[src/rtl/avl_pkg.sv]
// Shared types for the two-master Avalon-MM arbiter.
package avl_pkg;

    // Which master issued a read that is still in flight at the slave.
    typedef enum logic {
        OWN_IF  = 1'b0,
        OWN_LSU = 1'b1
    } avl_owner_t;

    localparam int AVL_BE_W   = 4;
    localparam int AVL_DATA_W = 32;

    // The master that is not 'o'; used to advance the round-robin pointer.
    function automatic avl_owner_t other_owner(input avl_owner_t o);
        return (o == OWN_IF) ? OWN_LSU : OWN_IF;
    endfunction

endpackage

[src/rtl/avl_owner_fifo.sv]
// Synchronous FIFO of read owners. One entry per read accepted by the slave,
// popped when the matching response returns, so responses are routed in order.
module avl_owner_fifo
    import avl_pkg::*;
#(
    parameter int DEPTH = 4
) (
    input  logic       clk,
    input  logic       rest,
    input  logic       push,
    input  avl_owner_t push_owner,
    input  logic       pop,
    output logic       full,
    output logic       empty,
    output avl_owner_t head
);

    localparam int AW = $clog2(DEPTH);
    localparam logic [AW:0] FULL_CNT = (AW + 1)'(DEPTH);

    avl_owner_t       slots [DEPTH];
    logic [AW-1:0]    wr_ptr;
    logic [AW-1:0]    rd_ptr;
    logic [AW:0]      count;

    // Storage needs no reset: pointers and count define which slots are live.
    always_ff @(posedge clk) begin
        if (push) begin
            slots[wr_ptr] <= push_owner;
        end
    end

    // Pointers wrap naturally because DEPTH is a power of two.
    always_ff @(posedge clk) begin
        if (!rest) begin
            wr_ptr <= '0;
            rd_ptr <= '0;
            count  <= '0;
        end else begin
            if (push) begin
                wr_ptr <= wr_ptr + AW'(1);
            end
            if (pop) begin
                rd_ptr <= rd_ptr + AW'(1);
            end
            case ({push, pop})
                2'b10:   count <= count + (AW + 1)'(1);
                2'b01:   count <= count - (AW + 1)'(1);
                default: count <= count;
            endcase
        end
    end

    assign full  = (count == FULL_CNT);
    assign empty = (count == '0);
    assign head  = slots[rd_ptr];

endmodule

[src/rtl/avl_arb2.sv]
// Two-master Avalon-MM arbiter: instruction fetch (m0) and load/store (m1)
// share one slave. Round-robin per accepted transfer; pipelined read
// responses are steered back to their issuer through an owner FIFO.
//
// Handshake: a master request (read or write) is taken by the slave in the
// cycle where that master is granted and its wait_request is 0. While
// wait_request is 1 the master must hold address, data and command stable.
// read_data_valid is a single-cycle strobe that needs no acknowledge.
module avl_arb2
    import avl_pkg::*;
#(
    parameter int ADDR_W      = 32,
    parameter int OUTSTANDING = 4
) (
    input  logic                  clk,
    input  logic                  rest,

    input  logic [ADDR_W-1:0]     m0_address,
    input  logic [AVL_BE_W-1:0]   m0_byte_en,
    input  logic                  m0_read,
    input  logic                  m0_write,
    input  logic [AVL_DATA_W-1:0] m0_write_data,
    output logic                  m0_wait_request,
    output logic [AVL_DATA_W-1:0] m0_read_data,
    output logic                  m0_read_data_valid,

    input  logic [ADDR_W-1:0]     m1_address,
    input  logic [AVL_BE_W-1:0]   m1_byte_en,
    input  logic                  m1_read,
    input  logic                  m1_write,
    input  logic [AVL_DATA_W-1:0] m1_write_data,
    output logic                  m1_wait_request,
    output logic [AVL_DATA_W-1:0] m1_read_data,
    output logic                  m1_read_data_valid,

    output logic [ADDR_W-1:0]     s_address,
    output logic [AVL_BE_W-1:0]   s_byte_en,
    output logic                  s_read,
    output logic                  s_write,
    output logic [AVL_DATA_W-1:0] s_write_data,
    input  logic                  s_wait_request,
    input  logic [AVL_DATA_W-1:0] s_read_data,
    input  logic                  s_read_data_valid,

    output logic                  err_orphan
);

    avl_owner_t rr;
    avl_owner_t gnt;
    avl_owner_t head;
    logic       gnt_any;
    logic       elig0;
    logic       elig1;
    logic       sel_read;
    logic       sel_write;
    logic       accept;
    logic       push;
    logic       pop;
    logic       full;
    logic       empty;

    // Reads need a free owner slot; 'full' is registered, so a pop in the
    // same cycle cannot unblock a read (no response-to-request comb path).
    assign elig0 = m0_write | (m0_read & ~full);
    assign elig1 = m1_write | (m1_read & ~full);

    // Grant: a lone eligible master wins, a tie goes to the rr pointer.
    always_comb begin
        gnt_any = elig0 | elig1;
        gnt     = OWN_IF;
        if (elig0 && elig1) begin
            gnt = rr;
        end else if (elig1) begin
            gnt = OWN_LSU;
        end
    end

    // Slave-side mux follows the grant; m0 is passed through when idle.
    always_comb begin
        s_address    = m0_address;
        s_byte_en    = m0_byte_en;
        s_write_data = m0_write_data;
        sel_read     = m0_read;
        sel_write    = m0_write;
        if (gnt == OWN_LSU) begin
            s_address    = m1_address;
            s_byte_en    = m1_byte_en;
            s_write_data = m1_write_data;
            sel_read     = m1_read;
            sel_write    = m1_write;
        end
        s_read  = rest & gnt_any & sel_read;
        s_write = rest & gnt_any & sel_write;
    end

    // Only the granted master sees the slave stall; everyone else waits.
    always_comb begin
        m0_wait_request = ~(rest & gnt_any & (gnt == OWN_IF))  | s_wait_request;
        m1_wait_request = ~(rest & gnt_any & (gnt == OWN_LSU)) | s_wait_request;
    end

    assign accept = rest & gnt_any & ~s_wait_request;
    assign push   = accept & s_read;
    assign pop    = rest & s_read_data_valid & ~empty;

    // Round-robin pointer moves past the winner only when a transfer is taken,
    // so a stalled grant stays put while the master holds its request.
    always_ff @(posedge clk) begin
        if (!rest) begin
            rr <= OWN_IF;
        end else if (accept) begin
            rr <= other_owner(gnt);
        end
    end

    // A response with no read outstanding is dropped and flagged until reset.
    always_ff @(posedge clk) begin
        if (!rest) begin
            err_orphan <= 1'b0;
        end else if (s_read_data_valid && empty) begin
            err_orphan <= 1'b1;
        end
    end

    avl_owner_fifo #(
        .DEPTH (OUTSTANDING)
    ) u_owner_fifo (
        .clk        (clk),
        .rest       (rest),
        .push       (push),
        .push_owner (gnt),
        .pop        (pop),
        .full       (full),
        .empty      (empty),
        .head       (head)
    );

    assign m0_read_data       = s_read_data;
    assign m1_read_data       = s_read_data;
    assign m0_read_data_valid = pop & (head == OWN_IF);
    assign m1_read_data_valid = pop & (head == OWN_LSU);

endmodule

[config.mk]
export PLATFORM = ihp-sg13g2
export DESIGN_NAME = avl_arb2
export DESIGN_NICKNAME = d
export VERILOG_FILES = /design/src/rtl/avl_pkg.sv /design/src/rtl/avl_owner_fifo.sv /design/src/rtl/avl_arb2.sv
export SDC_FILE = /design/constraint.sdc
export NUM_CORES = 1
export LEC_CHECK = 0
export ABC_AREA = 1
export BUFFER_PORTS_ARGS = -buffer_cell sg13g2_buf_1
export CORE_ASPECT_RATIO = 0.8
export CORE_UTILIZATION = 35
export CTS_CLUSTER_DIAMETER = 200
export DETAILED_ROUTE_END_ITERATION = 8
export PLACE_DENSITY = 0.95
export RECOVER_POWER = 100
export SETUP_SLACK_MARGIN = 0.05
export SLEW_MARGIN = 10
export SYNTH_ARGS = -nofsm -noshare
export SYNTH_HDL_FRONTEND = slang
export SYNTH_SLANG_ARGS = --single-unit
[constraint.sdc]
create_clock -name clk -period 2.5 [get_ports clk]
set_input_delay 0.375 -clock clk [delete_from_list [all_inputs] [get_ports clk]]
set_output_delay 0.375 -clock clk [all_outputs]
set_load 0.1 [all_outputs]
Word-level counts from Yosys, hierarchy flattened
Memories as Yosys holds them, arrays and structs flattened. A register that Yosys moved wholly into a read port is not among the register bits.
Index checks and enable logic that the tools add are counted.
{"block": "totals", "register_bits": 9, "ramBits": 4, "inputBits": 176, "out_inout_bits": 139, "n_memories": 1}
{"block": "classes", "add_sub_neg": 4, "eq_ne": 3, "mux": 13, "bitwise": 25, "reduce_logical": 4}
{"memory": "u_owner_fifo.slots", "words": 4, "width": 1, "rd": 1, "rd_clocked_by_memory_dff": 1, "wr": 1, "line": "avl_owner_fifo.sv:21", "source": "avl_owner_t slots [DEPTH];"}
{"op": "$mux W32", "n": 2}
{"op": "$and A1 B1 Y1", "n": 13}
{"op": "$mux W1", "n": 7}
{"op": "$not A1 Y1", "n": 7}
{"op": "$pmux W3 S2", "n": 1}
{"op": "$or A1 B1 Y1", "n": 5}
{"op": "$add A2 B1 Y2 const B", "n": 2}
{"op": "$mux W2", "n": 2}
{"op": "$mux W4", "n": 1}
{"op": "$add A3 B1 Y3 const B", "n": 1}
{"op": "$eq A3 B3 Y1 const B", "n": 1}
{"op": "$logic_not A3 Y1", "n": 1}
{"op": "$sub A3 B1 Y3 const B", "n": 1}
{"op": "$eq A2 B1 Y1 const B", "n": 1}
{"op": "$eq A2 B2 Y1 const B", "n": 1}
{"op": "$logic_and A1 B1 Y1", "n": 2}
{"op": "$reduce_bool A2 Y1", "n": 1}

Longest topological paths before layout
{"block": "depth", "depth_word": 11, "mapped_depth": 13, "depth_no_buf": 13}

Hierarchy
A second synthesis with hierarchy kept.
{"block": "unflattened", "hier_cells": 250, "area_unflattened_um2": 3456.4}
{"module": "avl_arb2", "n_inst": 1, "cells_per_inst": 175, "area_per_inst_um2": 2313.4, "seq_area_each_um2": 98.0}
{"module": "avl_owner_fifo", "n_inst": 1, "cells_per_inst": 75, "area_per_inst_um2": 1143.0, "seq_area_each_um2": 636.9}

Least setup slack after synthesis
No wires, ideal clock.
{"block": "synth_path", "path_kind": "in2out", "from": "input m0_read", "to": "output m1_wait_request", "arrival_ns": 1.412, "required_ns": 2.125, "setup_slack_ns": 0.713, "cell_stages": 7, "path_buffers": 1, "path_cell_list": "nand2_1 nand2_2 nand2b_1 nand2_1 buf_2 inv_1 nand3b_1"}
{"block": "synth_via", "elab_chain_len": 7}
{"element": "from (decl)", "line": "avl_arb2.sv:20", "source": "input logic m0_read,"}
{"element": "$and A1 B1 Y1 *", "line": "avl_arb2.sv:64", "source": "assign elig0 = m0_write | (m0_read & ~full);"}
{"element": "$or A1 B1 Y1 *", "line": "avl_arb2.sv:64"}
{"element": "$or A1 B1 Y1 or $logic_and A1 B1 Y1 (tied branches)", "line": "avl_arb2.sv:69, avl_arb2.sv:71"}
{"element": "$and A1 B1 Y1 or $mux W1 (tied branches)", "line": "avl_arb2.sv:99, avl_arb2.sv:71"}
{"element": "$and A1 B1 Y1 *", "line": "avl_arb2.sv:99", "source": "m1_wait_request = ~(rest & gnt_any & (gnt == OWN_LSU)) | s_wait_request;"}
{"element": "$not A1 Y1 *", "line": "avl_arb2.sv:99"}
{"element": "$or A1 B1 Y1 *", "line": "avl_arb2.sv:99"}
{"element": "to (decl)", "line": "avl_arb2.sv:32", "source": "output logic m1_wait_request,"}
Mark *: on every way between the ends. The rest lies on a longest branch, timed or not.

Worst setup path in the final report
{"block": "layout_path", "from": "register u_owner_fifo.count[0]", "to": "output s_byte_en[0]"}
{"block": "layout_via", "elab_chain_len": 7}
{"element": "from (decl)", "line": "avl_owner_fifo.sv:24", "source": "logic [AW:0] count;"}
{"element": "from (signal assigned)", "line": "avl_owner_fifo.sv:47", "source": "2'b10: count <= count + (AW + 1)'(1);"}
{"element": "from (signal assigned)", "line": "avl_owner_fifo.sv:48", "source": "2'b01: count <= count - (AW + 1)'(1);"}
{"element": "from (signal assigned)", "line": "avl_owner_fifo.sv:49", "source": "default: count <= count;"}
{"element": "$eq A3 B3 Y1 *", "line": "avl_owner_fifo.sv:54", "source": "assign full = (count == FULL_CNT);"}
{"element": "$not A1 Y1 *", "line": "avl_arb2.sv:64, avl_arb2.sv:65"}
{"element": "$and A1 B1 Y1 (on tied branches)", "line": "avl_arb2.sv:65, avl_arb2.sv:64"}
{"element": "$or A1 B1 Y1 (on tied branches)", "line": "avl_arb2.sv:65, avl_arb2.sv:64"}
{"element": "$mux W1 or $logic_and A1 B1 Y1 (tied branches)", "line": "avl_arb2.sv:73, avl_arb2.sv:71"}
{"element": "$mux W1 *", "line": "avl_arb2.sv:71", "source": "if (elig0 && elig1) begin"}
{"element": "$mux W4 *", "line": "avl_arb2.sv:85", "source": "if (gnt == OWN_LSU) begin"}
{"element": "to (decl)", "line": "avl_arb2.sv:37", "source": "output logic [AVL_BE_W-1:0] s_byte_en,"}
Marks and branches as above.

==> flow_summary.json <==
{
  "outcome": "finished, final reports clean",
  "clk_root_buffer_cell": "sg13g2_buf_4",
  "hold_path_depth": 2,
  "worst_r2r_endpoint": "u_owner_fifo.slots[1]$_DFFE_PP_",
  "worst_flop_to_flop_path_startpoint": "u_owner_fifo.count[0]$_SDFFE_PN0P_",
  "grt_setup_unrepaired": "no",
  "drt_wl_total_microns": 12900,
  "buffer_ports.inserted": 218,
  "setup_viols_final": 0,
  "cpMaxStageDelayCell": "sg13g2_buf_1",
  "critical_path.cell_chain": "nor2_1, nand2_2, nand2_1, nand2_2, nand2b_1, nand2_1, buf_8, buf_1, mux2_1, buf_1",
  "ant_nets": 0,
  "ctsResizeCount": 0,
  "synth-seq-area-share": 0.226,
  "first_global_vias": 2314,
  "chipWidth_microns": 143,
  "path_clk_slew_ns": 0.03,
  "critical_path_class": "reg -> out",
  "gp_routability_congestion": 0.575,
  "post_drt_wl_per_cell_microns": 30.3,
  "ys.warnings.count": 1,
  "antenna_cells_inserted": 0,
  "postCtsHoldBufs": 0,
  "cp_num_buf_inv": 3,
  "coreArea_sq_um": 8940,
  "well_tap_count": 0,
  "startpoint_type": "flop",
  "cts.sink_count": 15,
  "cp-end-kind": "output pin",
  "finalSetupTns_ns": 0,
  "synth_seq_cells": 15,
  "timing.hold.worst.class": "reg -> reg",
  "clock-skew-final_ns": 0.00473,
  "floorplan.rows": 22,
  "holdCritStartpoint": "err_orphan$_SDFFE_PN0P_",
  "syn-cell-area_sq_um": 3260,
  "power.static_leakage_uw": 0.282,
  "drtIter0Drc": 65,
  "route.detailed.drc": 0,
  "ir_drop_uv": 3550,
  "cts_htree_levels": 2,
  "routed-via-count": 2127,
  "postCtsSetupBuffers": 0,
  "syn_inst": 245,
  "min_period_ns": 2.26,
  "overflow": 0,
  "die_area_sq_um": 17300,
  "proportion_of_layout_cells_with_a_drive_suffix_above_1": 0.0822,
  "final-hold-violation-count": 0,
  "finalNetCount": 603,
  "worst_path_largest_cell_delay_ns": 0.36,
  "fin_hold_ws_ns": 0.288,
  "worst_slew_pin_slew_ns": 0.455,
  "die_h_microns": 121,
  "drt-vias-per-instance": 4.99,
  "starting_density": 0.364,
  "syn2layout_area_growth_pct": 45.6,
  "slew_violations": 0,
  "cap_violations": 0,
  "cp_data_arrival_time_ns": 1.88,
  "first_pass_grt_wire_length_microns": 18100,
  "worst-endpoint-required_ns": 2.12,
  "critical_path_peak_fanout": 8,
  "place.detailed.hpwl_microns": 11900,
  "max_freq_mhz": 443,
  "ios": 315,
  "startpoint": "u_owner_fifo.count[0]$_SDFFE_PN0P_",
  "clk_latency_ns": 0.18,
  "hold-path-endpoint": "err_orphan$_SDFFE_PN0P_",
  "final.setup.worst_slack_ns": 0.244,
  "grtUsageTotal": 0.0956,
  "timing.max_slew.rel_slack": 0.818,
  "fanout_violations": 0,
  "pin_count_of_the_biggest_net_entering_global_routing": 9,
  "post_synth.cell_area_avg_sq_um": 13.3,
  "cts_buffers": 5,
  "netlist-cell-type-count": 21,
  "antenna_found_initial": 0,
  "path_delay_family": "buffers and inverters",
  "timing.reg2reg.worst_path_depth": 12,
  "power_density_nw_per_um2": 297,
  "cts_tree": "done",
  "post-route-period-util": 0.903,
  "cts_max_path_buffers": 2,
  "dr.pass1.iters": 4,
  "place_ws_ns": 0.417,
  "reg2reg_slack_ns": 0.70
}
-- cell families after synthesis --
group	synth area share
compound gates	0.0362
xor+xnor	0.00445
buf+inv	0.184
flops	0.226
mux	0.379
other cells	0.00223
simple gates	0.169
-- how the worst max path moves through the flow --
stage,end,slack [ns],cells after the start
3_5_place_dp,s_byte_en[0],0.42,9
2_1_floorplan,m1_wait_request,0.71,7
5_1_grt,s_address[1],0.09,10
6_report,s_byte_en[0],0.24,10
4_1_cts,s_byte_en[0],0.27,10
3_3_place_gp,s_write_data[28],0.51,9
-- synth_stat cells --
cell type,number,area (sq um)
sg13g2_nand2_2,7,76.2
sg13g2_nor3_1,4,36.3
sg13g2_nand4_1,2,21.8
sg13g2_tiehi,1,7.26
sg13g2_inv_1,12,65.3
sg13g2_nor3_2,1,16.3
sg13g2_buf_2,6,54.4
sg13g2_nor2_1,8,58.1
sg13g2_buf_1,66,479
sg13g2_xnor2_1,1,14.5
sg13g2_nand2b_1,3,27.2
sg13g2_nor2b_1,4,36.3
sg13g2_nor2_2,1,10.9
sg13g2_nand3b_1,2,25.4
sg13g2_a21oi_1,6,54.4
sg13g2_dfrbpq_1,15,735
sg13g2_mux2_1,68,1230
sg13g2_o21ai_1,7,63.5
sg13g2_nor2b_2,1,12.7
sg13g2_nand3_1,7,63.5
sg13g2_nand2_1,23,167
-- placed cells by master (no fill, tap or decap), types with 4 or more instances in the layout --
cell               n
sg13g2_nor3_1      4
sg13g2_buf_4       9
sg13g2_buf_2      15
sg13g2_nor2_1      9
sg13g2_tiehi      15
sg13g2_nand3_1     7
sg13g2_dfrbpq_1   15
sg13g2_buf_8       7
sg13g2_mux2_1     68
sg13g2_nand2_1    27
sg13g2_inv_1      13
sg13g2_nor2b_1     5
sg13g2_o21ai_1     7
sg13g2_buf_1     207
sg13g2_a21oi_1     6
-- per-layer routing --
| metal | routed length (microns) | GRT usage |
|---|---|---|
| Metal5 | 0 | 0 |
| Metal3 | 5070 | 0.133 |
| Metal2 | 7510 | 0.257 |
| Metal4 | 318 | 0.00789 |
-- worst min-delay path, delay by kind of cell, from the launching register on --
kind,cells,cell delay (ns)
simple gates,1,0.03
flops,1,0.18
compound gates,1,0.05
-- through the flow --
stage                util  total power (uW)  instance area, sq um  instances
floorplan               -              1280                  3360        259
global placement    0.557              1330                  4980        420
detailed placement  0.557              1350                  4980        420
CTS                 0.566              1480                  5060        426
global route        0.531              1470                  4740        426
finish              0.531              1410                  4740        426
-- area by class of cell --
cell class / instances / area [sq um]
repair buffers: 233 / 1860
clock inverters: 1 / 5.44
clock buffers: 5 / 72.6
multi-input cells: 145 / 1900
tie cells: 15 / 109
inverters: 12 / 65.3
flip-flops and latches: 15 / 735
fillers: 560 / 4200
-- report_power, final --
| part | switching [uW] | internal, uW |
|---|---|---|
| logic | 651 | 247 |
| registers | 13.5 | 368 |
| clock network | 56.3 | 74.3 |
| total | 721 | 689 |
No activity file was read; power rests on OpenSTA's default activity.
